<file path="src/rtl/acc_arb_pkg.sv">
// acc_arb_pkg: shared state type and size limits for accumulator_arbiter
package acc_arb_pkg;
    typedef enum logic [0:0] {ARB_IDLE, ARB_LOCKED} arb_state_t;
    localparam int MAX_INPUTS = 16;
endpackage

</file>
<file path="src/rtl/round_robin_picker.sv">
// round_robin_picker: first requester after last_grant_i, wrapping modulo N.
// With ACC_ARB_FIXED_PRIORITY_EN defined it becomes a lowest-index priority encoder.
module round_robin_picker
    import acc_arb_pkg::*;
#(
    parameter int N = 4,
    parameter int W = $clog2(N)
) (
    input  logic [N-1:0] req_i,
    input  logic [W-1:0] last_grant_i,
    output logic         found_o,
    output logic [W-1:0] index_o
);
    logic [W-1:0] idx;
    always_comb begin
        found_o = |req_i;
        index_o = '0;
        idx     = '0;
`ifdef ACC_ARB_FIXED_PRIORITY_EN
        for (int i = N - 1; i >= 0; i--)
            if (req_i[i]) index_o = W'(i);
`else
        // farthest offset first, so the nearest requester is the final assignment
        for (int k = N; k >= 1; k--) begin
            idx = W'((int'(last_grant_i) + k) % N);
            if (req_i[idx]) index_o = idx;
        end
`endif
    end
endmodule

</file>
<file path="src/rtl/accumulator_arbiter.sv">
// accumulator_arbiter: packet-locking arbiter feeding one registered output stage.
// Define ACC_ARB_FIXED_PRIORITY_EN for lowest-index priority instead of round-robin.
module accumulator_arbiter
    import acc_arb_pkg::*;
#(
    parameter int NUM_INPUTS = 4,
    parameter int DATA_WIDTH = 8,
    parameter int ID_WIDTH   = $clog2(NUM_INPUTS)
) (
    input  logic                                  clock,
    input  logic                                  reset_n,
    input  logic [NUM_INPUTS-1:0]                 input_valid,
    output logic [NUM_INPUTS-1:0]                 input_ready,
    input  logic [NUM_INPUTS-1:0][DATA_WIDTH-1:0] input_data,
    input  logic [NUM_INPUTS-1:0]                 input_last,
    output logic                                  output_valid,
    input  logic                                  output_ready,
    output logic [DATA_WIDTH-1:0]                 output_data,
    output logic                                  output_last,
    output logic [ID_WIDTH-1:0]                   output_id
);
    arb_state_t            state_q, state_d;
    logic [ID_WIDTH-1:0]   grant_q, grant_d, id_q, id_d, last_grant, pick;
    logic [DATA_WIDTH-1:0] data_q, data_d;
    logic                  valid_q, valid_d, last_q, last_d, found, accept;

`ifdef ACC_ARB_FIXED_PRIORITY_EN
    assign last_grant = '0;
`else
    logic [ID_WIDTH-1:0] last_grant_q, last_grant_d;
    assign last_grant   = last_grant_q;
    assign last_grant_d = (accept && input_last[grant_q]) ? grant_q : last_grant_q;
`endif

    round_robin_picker #(.N(NUM_INPUTS), .W(ID_WIDTH)) u_picker (
        .req_i        (input_valid),
        .last_grant_i (last_grant),
        .found_o      (found),
        .index_o      (pick)
    );

    // ready depends only on registered state and the downstream ready
    assign input_ready = (state_q == ARB_LOCKED && (!valid_q || output_ready))
                         ? NUM_INPUTS'(1) << grant_q : '0;
    assign accept      = input_valid[grant_q] && input_ready[grant_q];

    always_comb begin
        state_d = state_q;
        grant_d = grant_q;
        valid_d = valid_q && !output_ready;
        data_d  = data_q;
        last_d  = last_q;
        id_d    = id_q;
        if (state_q == ARB_IDLE && found) begin
            state_d = ARB_LOCKED;
            grant_d = pick;
        end
        if (accept) begin
            valid_d = 1'b1;
            data_d  = input_data[grant_q];
            last_d  = input_last[grant_q];
            id_d    = grant_q;
            state_d = input_last[grant_q] ? ARB_IDLE : state_d;
        end
    end

    always_ff @(posedge clock or negedge reset_n) begin
        if (!reset_n) begin
            state_q      <= ARB_IDLE;
            grant_q      <= '0;
            valid_q      <= 1'b0;
            data_q       <= '0;
            last_q       <= 1'b0;
            id_q         <= '0;
`ifndef ACC_ARB_FIXED_PRIORITY_EN
            last_grant_q <= ID_WIDTH'(NUM_INPUTS - 1);
`endif
        end else begin
            state_q      <= state_d;
            grant_q      <= grant_d;
            valid_q      <= valid_d;
            data_q       <= data_d;
            last_q       <= last_d;
            id_q         <= id_d;
`ifndef ACC_ARB_FIXED_PRIORITY_EN
            last_grant_q <= last_grant_d;
`endif
        end
    end

    assign output_valid = valid_q;
    assign output_data  = data_q;
    assign output_last  = last_q;
    assign output_id    = id_q;
endmodule

</file>
<file path="config.mk">
export PLATFORM = asap7
export DESIGN_NAME = accumulator_arbiter
export DESIGN_NICKNAME = d
export VERILOG_FILES = /design/src/rtl/acc_arb_pkg.sv /design/src/rtl/round_robin_picker.sv /design/src/rtl/accumulator_arbiter.sv
export SDC_FILE = /design/constraint.sdc
export NUM_CORES = 1
export LEC_CHECK = 0
export BUFFER_PORTS_ARGS = -buffer_cell BUFx2_ASAP7_75t_R
export CAP_MARGIN = 10
export CELL_PAD_IN_SITES_DETAIL_PLACEMENT = 1
export CELL_PAD_IN_SITES_GLOBAL_PLACEMENT = 2
export CORE_UTILIZATION = 27
export CORNER = BC
export DETAILED_ROUTE_END_ITERATION = 7
export PLACE_DENSITY = 0.83
export SLEW_MARGIN = 40
export SYNTH_ARGS = -nofsm -noshare
export SYNTH_HDL_FRONTEND = slang
export SYNTH_SLANG_ARGS = --single-unit
</file>
<file path="constraint.sdc">
# times in ps, capacitances in fF
create_clock -name clock -period 560 [get_ports clock]
set_clock_uncertainty 10 [all_clocks]
set_input_delay 0 -clock clock [delete_from_list [all_inputs] [get_ports clock]]
set_output_delay 0 -clock clock [all_outputs]
set_load 3 [all_outputs]
</file>
After elaboration in Yosys (flattened, before gate mapping)
Index checks and enable logic that the tools add are counted.
- memories kept: 0
- bits in latches: 0
- output and inout bits: 16
- ROM bits: 0
- bits in writable memories: 0
- bits in registers: 17
- magnitude comparators: 5
- equality and inequality tests: 0
- divide/modulo/power cells: 0
- $add $sub $neg: 4
- muxes and demuxes: 25
- shifts and indexed selects: 1
- multipliers: 0
- bitwise operators: 1
- reductions and logical operators: 9
- operators with widths (operator ; count):
    binary-select mux 8 bit (select 2 bit) ; 1
    < comparator 2 x 3 -> 1 bit, second input constant ; 5
    binary-select mux 1 bit (select 2 bit) ; 7
    2-to-1 mux 1 bit ; 11
    2-to-1 mux 2 bit ; 4
    2-to-1 mux 8 bit ; 1
    logical AND 1 bit ; 5
    adder 2 x 1 -> 2 bit, second input constant ; 2
    adder 2 bit, second input constant ; 2
    2-to-1 mux 4 bit ; 1
    OR reduction 4 bit ; 1
    left shift 1 x 2 -> 4 bit, first input constant ; 1
    zero test 1 bit ; 2
    logical OR 1 bit ; 1
    NOT 1 bit ; 1

Logic depth before layout (Yosys ltp)
Gate-level depths: netlist of run 1.
- depth after elaboration: 8
- gate-level depth with buffers: 7

Cells and area by module
Synthesis of run 1 repeated with hierarchy kept, for this count alone.
- cells, all modules: 159
- area total of the unflattened synthesis: 18.327 µm²
- modules (own cells, without submodules) (module ; sequential area each (µm²) ; area an instance (µm²) ; cells each ; instances):
    accumulator_arbiter ; 6.444 ; 17.015 ; 143 ; 1
    round_robin_picker ; 0.000 ; 1.312 ; 16 ; 1

Worst setup path before layout of run 1
Ideal clock, no wire load.
- kind: reg2reg
- from: register grant_q[1]
- to: register data_q[0] (netlist: output_data[0])
- slack: 375.6 ps
- required time: 534.7 ps
- data arrival time: 159.2 ps
- library setup time: 15.3 ps
- period minus slack after synthesis: 184.4 ps
- path buffers: 2
- cell stages (with the launch flop): 7
- cells stage by stage: DFFASRHQNx1 > BUFx6f > OR3x1 > OA22x2 > BUFx6f > OR3x1 > OAI21x1
- word-level cells in the longest chain between the ends: 5
- ends and longest elaborated chain (item ; line ; text):
    start, declared ; accumulator_arbiter.sv:23 ; logic [ID_WIDTH-1:0] grant_q, grant_d, id_q, id_d, last_grant, pick;
    start signal, assigned ; accumulator_arbiter.sv:80 ; grant_q <= grant_d;
    left shift 1 x 2 -> 4 bit ; accumulator_arbiter.sv:44 ; ? NUM_INPUTS'(1) << grant_q : '0;
    2-to-1 mux 4 bit ; accumulator_arbiter.sv:44 ;
    binary-select mux 1 bit (select 2 bit) ; accumulator_arbiter.sv:45 ; assign accept = input_valid[grant_q] && input_ready[grant_q];
    2-to-1 mux 1 bit (implied by the code) ; accumulator_arbiter.sv:45 ;
    logical AND 1 bit ; accumulator_arbiter.sv:45 ;
    end signal, assigned ; accumulator_arbiter.sv:82 ; data_q <= data_d;
    end, declared ; accumulator_arbiter.sv:24 ; logic [DATA_WIDTH-1:0] data_q, data_d;
Several ways; a longest one is shown, not always the timed one. The select of a mux whose other input is x is not followed.
A chain may end at the register's enable or synchronous reset.

Final worst setup path of run 1
- from: register grant_q[1]
- to: register id_q[1] (netlist: output_id[1])
- word-level cells in the longest chain between the ends: 5
- ends and longest elaborated chain (item ; line ; text):
    left shift 1 x 2 -> 4 bit ; accumulator_arbiter.sv:44 ;
    2-to-1 mux 4 bit ; accumulator_arbiter.sv:44 ;
    binary-select mux 1 bit (select 2 bit) ; accumulator_arbiter.sv:45 ;
    2-to-1 mux 1 bit (implied by the code) ; accumulator_arbiter.sv:45 ;
    logical AND 1 bit ; accumulator_arbiter.sv:45 ;
    end signal, assigned ; accumulator_arbiter.sv:84 ; id_q <= id_d;
    end, declared ; accumulator_arbiter.sv:23 ;
Several ways; a longest one is shown, not always the timed one. The select of a mux whose other input is x is not followed.

==> summary.md, run 1 <==
| Metric | Value |
|---|---|
| Worst Hold End | `output_data[1]$_DFFE_PN0P_` |
| Setup TNS | `0 ps` |
| Reg2Reg Setup Slack | `about 310 ps` |
| Leakage power | `between 0.01 and 0.015 uW` |
| Peak supply drop | `about 2500 uV` |
| DR WL M3 | `about 220 um` |
| Clock transition at path regs | `roughly 23 ps` |
| R2r startpoint | `grant_q[1]$_DFFE_PN0P_` |
| Buffers added on ports | `58` |
| R2r worst-path depth | `5` |
| Compound-Gate Fraction of Synth Area | `approximately 28%` |
| Vias in the first global route | `approximately 1800` |
| Post-synthesis adder-cell area fraction | `0%` |
| CP peak stage delay | `between 60 and 70 ps` |
| Final Util | `between 40% and 50%` |
| Status | `completed` |
| DIE HEIGHT | `a little over 10 um` |
| Die area | `around 100 um^2` |
| Hold WC Path Type | `in2reg` |
| Top cell type's share of synthesized area | `between 30% and 40%` |
| RSZ-0062 raised after global routing | `no` |
| Mapped Cells | `roughly 160` |
| Leading area contributor after synthesis | `DFFASRHQNx1` |
| Hold Startpoint | `input_data[1]` |
| Total grt overflow | `0` |
| Post-synthesis xor/xnor area fraction | `0%` |
| Largest net degree at the start of global routing | `18` |
| Post-route cell area | `around 28 um^2` |
| Simple-Gate Fraction of Synth Area | `22.5%` |
| Sequential Power Share | `between 20% and 30%` |
| Setup crit end kind | `flop` |
| Logic pwr share | `between 60% and 70%` |
| Drt first pass iters | `2` |
| WHS Path Cells | `6` |
| Switching share of power | `a little over two fifths` |
| Synth Cell Area | `18.4 um^2` |
| Post-DP HPWL | `367 um` |
| Proportion of layout cells with a drive suffix above 1 | `about half` |
| Wirelength per Cell | `around 1.4 um` |
| Slew HR | `roughly 80%` |
| Worst r2r dst | `output_id[1]$_DFFE_PN0P_` |
| Slew at the pin with the worst max-slew slack | `roughly 66 ps` |
| DRC violations left | `0` |
| Max Fanout on Critical Path | `14` |
| P&R area growth vs syn | `51.5%` |
| GPL Wtd Cong | `between 0.5 and 0.6` |
| Pwr/cell area | `about 14000 nW/um^2` |
| Synth Register Bits | `17` |
| Longest Clk Path Bufs | `2` |
| Ys Warns | `1` |
| Critical path class | `reg2reg` |
| Internal power | `around 230 uW` |
| Hold Fails Final Rpt | `0` |
| Dominant cells by area after synthesis | `DFFASRHQNx1 35%, OA211x2 11%, NAND2x1 9.5%` |
| Via/cell ratio | `between 5 and 6` |
| First DRT Iteration DRCs | `6` |
| Largest family of logic cells by synthesized area | `compound AO/OA/AOI/OAI gates` |
| I/O pins | `between 50 and 60` |
| Max-cap viol count | `0` |
| First-pass GRT wire length | `roughly 750 um` |
| Cell repeated most along the worst path | `OA22x2` |
| Post-placement cell area | `24.5 um^2` |
| Post-cts repair resize count | `0` |
| Tmin final | `approximately 250 ps` |
| All-Layer GR Usage | `under 10%` |
| Die width | `10.2 um` |
| Row cnt | `30` |
| WP data required | `between 500 and 600 ps` |
| M4 wire len | `45 um` |
| Final setup fails | `0` |
| Crit start category | `flop` |
| Tot Pwr | `approximately 400 uW` |
| Post-DRT Antenna Nets | `0` |
| Clk pwr share | `between 8 and 9%` |
| Vias | `1735` |
| Slowest cell on crit path | `DFFASRHQNx1` |
| Nets | `310` |
| WL M2 | `~160 um` |
| Placed insts | `283` |
| Worst-path cell chain | `INVx1 > OR3x1 > OA22x2 > INVx2 > OA22x2` |
| Final WL | `around 450 um` |
| Core area | `around 66 um^2` |
| H-tree levels | `1` |
| Mean Syn Cell Area | `0.118 um^2` |
| WP data arrival | `265 ps` |
| Max Slew Vio Count | `0` |
| Fmax | `between 3000 and 4000 MHz` |
| Sink Count | `17` |
| Switch Pwr | `165 uW` |
| TritonCTS clock tree | `built` |
| Number of antenna repair diodes | `0` |
| Non-Filler Instances | `approximately 330` |
| Worst-skew pair later-pin latency | `about 33 ps` |
| Tcrit/Tclk final | `45.4%` |
| Filler Cell Count | `502` |
| Root Buffer Master | `BUFx2` |
| Register area share after synthesis | `between 30% and 40%` |
| TritonCTS Buffers | `3` |
| Yosys cell types | `22` |
| Initial Utilization | `about 28%` |
==> sequential cells by signal, indices dropped and copies added (netlist names) <==
register / count
output_last: 1
output_data: 8
last_grant: 2
grant_q: 2
output_id: 2
state_q: 1
output_valid: 1
==> worst max-delay path, delay by kind of cell (launching register included) <==
family          cells  cell delay, ps
flops               1              64
compound gates      2              58
simple gates        1              37
buf+inv             2              65
==> cell type report <==
| type | count | area (um^2) | area share (%) |
|---|---|---|---|
| Clock buffer | 4 | 0.452 | 1.63 |
| Inverter | 37 | 1.65 | 5.93 |
| Tap cell | 60 | 1.75 | 6.29 |
| Tie cell | 17 | 0.744 | 2.67 |
| Timing Repair Buffer | 100 | 7.51 | 27.0 |
| Sequential cell | 17 | 6.44 | 23.2 |
| Multi-Input combinational cell | 91 | 9.26 | 33.3 |
==> per-stage QoR <==
stage	hold slack, ps	setup WS (ps)
global placement	-2.70	256
finish	2.29	306
detailed placement	-2.52	310
global route	3.07	294
floorplan	-35.8	376
CTS	2.22	305
==> cells in the final DEF, fill, tap and decap left out, types with 6 or more instances in the layout <==
cell and n:
BUFx2 100, DFFASRHQNx1 17, INVx1 35, NAND2x1 20
NOR2x1 6, OA211x2 18, OAI21x1 8, OR3x1 13
TIEHIx1 17
==> kinds of logic after synthesis <==
kind of cell	after synthesis
AO/OA/AOI/OAI	44
flip-flops	17
buffers and inverters	46
other	1
AND/OR/NAND/NOR	47
==> worst max path at each step <==
stage,startpoint,endpoint,slack (ps),cells after the start
final,grant_q[1]$_DFFE_PN0P_,output_id[1]$_DFFE_PN0P_,306,5
after CTS,grant_q[1]$_DFFE_PN0P_,output_id[0]$_DFFE_PN0P_,305,5
after detailed placement,grant_q[1]$_DFFE_PN0P_,output_id[0]$_DFFE_PN0P_,310,5
after global placement,grant_q[0]$_DFFE_PN0P_,output_id[0]$_DFFE_PN0P_,256,5
after global routing,grant_q[1]$_DFFE_PN0P_,output_id[0]$_DFFE_PN0P_,294,5
after floorplan,grant_q[1]$_DFFE_PN0P_,output_data[0]$_DFFE_PN0P_,376,6
==> Yosys cell counts (all sizes together) <==
master     number
NOR2            6
OAI21           8
OA21            4
AO221           1
AND2            4
OA211          18
OR2             3
TIEHI           1
OAI22           1
OA22            2
AOI21           4
NAND2          20
BUF             9
DFFASRHQN      17
AND4            1
OR3            13
INV            37
AO21            4
AOI22           2
==> power by group through the flow <==
stage | sequential, uW | combinational (uW) | clock (uW)
after floorplan | 97.3 | 202 | 0
after global placement | 122 | 209 | 0
after detailed placement | 107 | 230 | 0
after CTS | 105 | 258 | 34.3
after global routing | 107 | 271 | 35.3
final | 105 | 257 | 34.2
==> metal layers <==
layer / global-route usage (%) / share of wire [%] / up-vias
M1: - / - / 706
M5: 2.92 / 7.0 / 0
M3: 11.7 / 49 / 84
M6: 0 / 0 / 0
M7: 0 / 0 / -
M4: 1.92 / 9.9 / 37
M2: 11.3 / 34 / 908
==> what timing repair did <==
action | 4_1_cts | 5_1_grt
setup buffers | 0 | 0
hold endpoints to repair | 31 | 0
hold buffers | 39 | 0
endpoints found under the setup margin | 0 | 0
No activity file was read; power rests on OpenSTA's default activity.
==> run 2: changes to the inputs <==
- clock period: 560 -> 240 ps (I/O delays scaled with it)
==> summary.md, run 2 (synthesized netlist as in run 1, its figures left out) <==
| Metric | Value |
|---|---|
| Status | `completed` |
| Fmax | `around 4700 MHz` |
| Crit path buf inv count | `3` |
| TritonCTS clock tree | `built` |
| Post-route cell area | `between 20 and 30 um^2` |
| Die area | `105 um^2` |
| DRC violations left | `0` |
| Vias in the first global route | `1829` |
| Cell repeated most along the worst path | `BUFx2` |
| Slew HR | `82.3%` |
| Clock transition at path regs | `24 ps` |
| Internal power | `around 500 uW` |
| Wirelength per Cell | `~1.4 um` |
| Post-placement cell area | `between 20 and 25 um^2` |
| Pwr/cell area | `approximately 32000 nW/um^2` |
| Most frequent cells in the layout | `100 x BUFx2, 35 x INVx1, 20 x NAND2x1` |
| Final WL | `442 um` |
| Clk pwr share | `under 10%` |
| Placed insts | `284` |
| Final setup fails | `0` |
| Max-cap viol count | `0` |
| Tmin final | `212 ps` |
| First DRT Iteration DRCs | `28` |
| Peak supply drop | `slightly below 5000 uV` |
| Worst-skew pair later-pin latency | `about 34 ps` |
| CP peak stage delay | `around 59 ps` |
| All-Layer GR Usage | `between 5 and 6%` |
| Hold Fails Final Rpt | `0` |
| Max Fanout on Critical Path | `24` |
| Tcrit/Tclk final | `88.5%` |
| I/O pins | `59` |
| Setup crit end kind | `flop` |
| Post-DRT Antenna Nets | `0` |
| Logic pwr share | `67.5%` |
| Row cnt | `30` |
| Slew at the pin with the worst max-slew slack | `approximately 57 ps` |
| Commonest non-fill, non-tap cell in the layout | `BUFx2` |
| Via/cell ratio | `about 5` |
| DIE HEIGHT | `10.2 um` |
| TritonCTS Buffers | `3` |
| GPL Wtd Cong | `just over 0.5` |
| Slowest cell on crit path | `DFFASRHQNx1` |
| Critical path class | `reg2reg` |
| Core area | `66.5 um^2` |
| Non-Filler Instances | `~330` |
| Root Buffer Master | `BUFx2` |
| Total grt overflow | `0` |
| Sequential Power Share | `between 20% and 30%` |
| Max Slew Vio Count | `0` |
| Die width | `a little over 10 um` |
| Proportion of layout cells with a drive suffix above 1 | `51.7%` |
| Max FFs per register | `8` |
| Drt first pass iters | `4` |
| Longest Clk Path Bufs | `2` |
| Largest net degree at the start of global routing | `25` |
| Worst hold margin | `0.829 ps` |
| Buffers added on ports | `58` |
| Number of antenna repair diodes | `0` |
| DR WL M3 | `~220 um` |
| Sink Count | `17` |
| M4 wire len | `32 um` |
| Worst-path cell chain | `BUFx3 > NAND2x1 > OA211x2 > BUFx2 > OR3x1 > BUFx2 > OAI21x1` |
| Switching share of power | `43.3%` |
| H-tree levels | `1` |
| Tot Pwr | `about 890 uW` |
| First-pass GRT wire length | `about 750 um` |
| Delay-heaviest family, CP | `buffers and inverters` |
| RSZ-0062 raised after global routing | `no` |
| WP data required | `~250 ps` |
| Hold WC Path Type | `in2reg` |
| Nets | `311` |
| Leakage power | `about 0.014 uW` |
| Initial Utilization | `between 20% and 30%` |
| WL M2 | `roughly 170 um` |
| P&R area growth vs syn | `50.2%` |
| Vias | `~1600` |
| WP data arrival | `223 ps` |
| Setup TNS | `0 ps` |
| Switch Pwr | `between 300 and 400 uW` |
| Crit start category | `flop` |
| Post-DP HPWL | `about 360 um` |
==> run 2: area by class of cell <==
type	count	area, um^2
Multi-Input combinational cell	91	9.26
Tap cell	60	1.75
Clock buffer	3	0.219
Inverter	37	1.65
Sequential cell	17	6.44
Clock inverter	1	0.0875
Timing Repair Buffer	101	7.42
Fill cell	500	38.9
Tie cell	17	0.744
==> run 2: final timing paths <==
| kind | from | cells past startpoint | end | slack, ps |
|---|---|---|---|---|
| max in group asynchronous | reset_n | 5 | last_grant[0]$_DFFE_PN1P_ | 182 |
| min in group asynchronous | reset_n | 5 | output_id[0]$_DFFE_PN0P_ | 4 |
| min | input_valid[3] | 4 | grant_q[1]$_DFFE_PN0P_ | 0.8 |
| min reg2reg | output_data[2]$_DFFE_PN0P_ | 1 | output_data[2]$_DFFE_PN0P_ | 28 |
| max reg2reg | grant_q[0]$_DFFE_PN0P_ | 7 | output_data[4]$_DFFE_PN0P_ | 28 |
| max | grant_q[0]$_DFFE_PN0P_ | 7 | output_data[4]$_DFFE_PN0P_ | 28 |
==> run 2: worst min-delay path: cells and delay by family <==
| family | cells | cell delay (ps) |
|---|---|---|
| simple gates | 2 | 30 |
| buf+inv | 1 | 16 |
| compound gates | 1 | 12 |
==> run 2: what timing repair did <==
| action | in CTS | in global routing |
|---|---|---|
| setup buffers | 0 | 0 |
| endpoints found under the hold margin | 31 | 0 |
| setup endpoints to repair | 0 | 0 |
| gates resized for setup | 0 | 0 |
| hold buffers | 39 | 0 |
==> run 2: per-stage QoR <==
step	setup WS, ps	utilization [%]
floorplan	55.6	-
global placement	39.4	36.7
detailed placement	37.8	36.7
CTS	29.2	41.5
global route	21.7	41.5
finish	27.5	41.5
==> run 2: power groups by stage <==
stage | logic (uW) | registers [uW] | clock network, uW
floorplan | 471 | 227 | 0
global placement | 539 | 237 | 0
detailed placement | 542 | 238 | 0
CTS | 607 | 235 | 58.2
global route | 635 | 238 | 61.2
finish | 602 | 233 | 57.3
==> run 2: metal layers <==
metal  vias to the layer above  share of wire, %  GRT usage (%)
M7                           -                 0              0
M6                           0                 0              0
M5                           0               6.3           2.21
M4                          35               7.2           1.44
M3                          75                49           12.4
M2                         828                38           11.2
M1                         708                 -              -
==> run 3: changes to the inputs <==
- MAX_ROUTING_LAYER: not set -> M5
==> summary.md, run 3 (synthesized netlist as in run 1, its figures left out) <==
| Metric | Value |
|---|---|
| Buffers added on ports | `58` |
| Core area | `around 66 um^2` |
| Die area | `between 100 and 150 um^2` |
| Max Slew Vio Count | `0` |
| Longest Clk Path Bufs | `2` |
| Final setup fails | `0` |
| P&R area growth vs syn | `50.2%` |
| Clock transition at path regs | `approximately 25 ps` |
| Post-CTS Hold Fix Bufs | `39` |
| Hold Fails Final Rpt | `0` |
| Hold WC Path Type | `in2reg` |
| Worst-path cell chain | `BUFx3 > NAND2x1 > OA211x2 > BUFx2 > OR3x1 > BUFx2 > OAI21x1` |
| Row cnt | `30` |
| DRC violations left | `0` |
| Switching share of power | `between 40% and 50%` |
| Most frequent cells in the layout | `100 x BUFx2, 35 x INVx1, 20 x NAND2x1` |
| Max FFs per register | `8` |
| WHS Path Cells | `4` |
| Switch Pwr | `between 300 and 400 uW` |
| Logic pwr share | `roughly two thirds` |
| WP data arrival | `between 200 and 250 ps` |
| Pwr/cell area | `approximately 32000 nW/um^2` |
| Filler Cell Count | `between 400 and 500` |
| Slew HR | `79.2%` |
| Vias in the first global route | `~1800` |
| Slowest cell on crit path | `DFFASRHQNx1` |
| Delay-heaviest family, CP | `buffers and inverters` |
| Post-DRT Antenna Nets | `0` |
| Sequential Area | `around 6.4 um^2` |
| Die width | `a little over 10 um` |
| Crit path buf inv count | `3` |
| Drt first pass iters | `3` |
| Clk pwr share | `under 10%` |
| GPL Wtd Cong | `between 0.5 and 0.6` |
| CP peak stage delay | `between 50 and 60 ps` |
| RSZ-0062 raised after global routing | `no` |
| Via/cell ratio | `between 5 and 6` |
| Final Util | `41.5%` |
| Tot Pwr | `about 900 uW` |
| Leakage power | `approximately 0.014 uW` |
| Sequential Power Share | `26.1%` |
| Sink Count | `17` |
| R2r worst-path depth | `7` |
| Post-cts repair resize count | `0` |
| Cell repeated most along the worst path | `BUFx2` |
| Vias | `1706` |
| Footprint of the multi-input gates | `9.26 um^2` |
| I/O pins | `a little under 60` |
| Commonest non-fill, non-tap cell in the layout | `BUFx2` |
| Post-DP HPWL | `around 360 um` |
| First DRT Iteration DRCs | `30` |
| TritonCTS Buffers | `3` |
| Nets | `roughly 310` |
| Tcrit/Tclk final | `roughly 90%` |
| All-Layer GR Usage | `~7.4%` |
| TritonCTS clock tree | `built` |
| Number of antenna repair diodes | `0` |
| # Post-CTS Setup Buffers | `0` |
| Critical path class | `reg2reg` |
| Setup crit end kind | `flop` |
| Reg2Reg Setup Slack | `about 24 ps` |
| Wirelength per Cell | `approximately 1.4 um` |
| Worst-skew pair later-pin latency | `about 34 ps` |
| Total grt overflow | `0` |
| Internal power | `506 uW` |
| Crit start category | `flop` |
| H-tree levels | `1` |
| WP data required | `about 250 ps` |
| Fmax | `approximately 4600 MHz` |
| Worst Hold End | `grant_q[1]$_DFFE_PN0P_` |
| DIE HEIGHT | `about 10 um` |
| Initial Utilization | `between 20% and 30%` |
| Status | `completed` |
| Peak supply drop | `between 4000 and 5000 uV` |
| R2r startpoint | `grant_q[0]$_DFFE_PN0P_` |
| Largest net degree at the start of global routing | `25` |
| Setup TNS | `0 ps` |
| Root Buffer Master | `BUFx2` |
| Max Fanout on Critical Path | `24` |
| Tmin final | `between 200 and 250 ps` |
| Hold Startpoint | `input_valid[3]` |
| Slew at the pin with the worst max-slew slack | `about 67 ps` |
| Proportion of layout cells with a drive suffix above 1 | `~52%` |
| Max-cap viol count | `0` |
| First-pass GRT wire length | `roughly 760 um` |
| Final WL | `461 um` |
| Worst r2r dst | `output_data[1]$_DFFE_PN0P_` |
[run 3: routing by layer]
layer / global-route usage [%] / wire, um
M7: - / 0
M2: 11.5 / 170
M4: 1.52 / 36
M5: 2.46 / 30
M6: - / 0
M3: 12.0 / 224
[run 3: area by class of cell]
cell class,instances,share of cell area (%)
sequential,17,23.4
clock inverter,1,0.317
timing repair buffer,101,26.9
multi-input combinational,91,33.6
tap,60,6.35
clock buffer,3,0.793
inverter,37,5.98
tie,17,2.70
[run 3: worst max path at each step]
stage	startpoint	end	slack, ps	cells past startpoint
after global placement	output_valid$_DFF_PN0_	output_id[0]$_DFFE_PN0P_	39	5
after floorplan	grant_q[1]$_DFFE_PN0P_	output_data[0]$_DFFE_PN0P_	56	6
after CTS	grant_q[0]$_DFFE_PN0P_	output_data[1]$_DFFE_PN0P_	27	7
after global routing	grant_q[0]$_DFFE_PN0P_	output_data[1]$_DFFE_PN0P_	19	7
after detailed placement	grant_q[0]$_DFFE_PN0P_	last_grant[1]$_DFFE_PN1P_	37	6
final	grant_q[0]$_DFFE_PN0P_	output_data[1]$_DFFE_PN0P_	24	7
[run 3: power groups by stage]
| stage | logic [uW] | registers, uW | clock network, uW |
|---|---|---|---|
| finish | 603 | 234 | 58.2 |
| global placement | 539 | 238 | 0 |
| floorplan | 471 | 227 | 0 |
| detailed placement | 541 | 239 | 0 |
| CTS | 606 | 235 | 58.8 |
| global route | 633 | 238 | 62.0 |
[run 3: metrics by stage]
| step | worst slack, ps | hold WS, ps | std cells | instance area [um^2] |
|---|---|---|---|---|
| final | 23.7 | 0.316 | 327 | 27.6 |
| after CTS | 27.1 | 0.486 | 327 | 27.6 |
| after detailed placement | 37.1 | -2.36 | 284 | 24.4 |
| after global placement | 39.5 | -2.39 | 284 | 24.4 |
| after global routing | 19.4 | 1.33 | 327 | 27.6 |
| after floorplan | 55.6 | -35.8 | 171 | 19.1 |
[run 3: worst reg2reg max path: cells and delay by family, from the launching register on]
kind | cells | stage delay, ps
buf+inv | 3 | 62
flops | 1 | 60
simple gates | 2 | 40
compound gates | 2 | 31
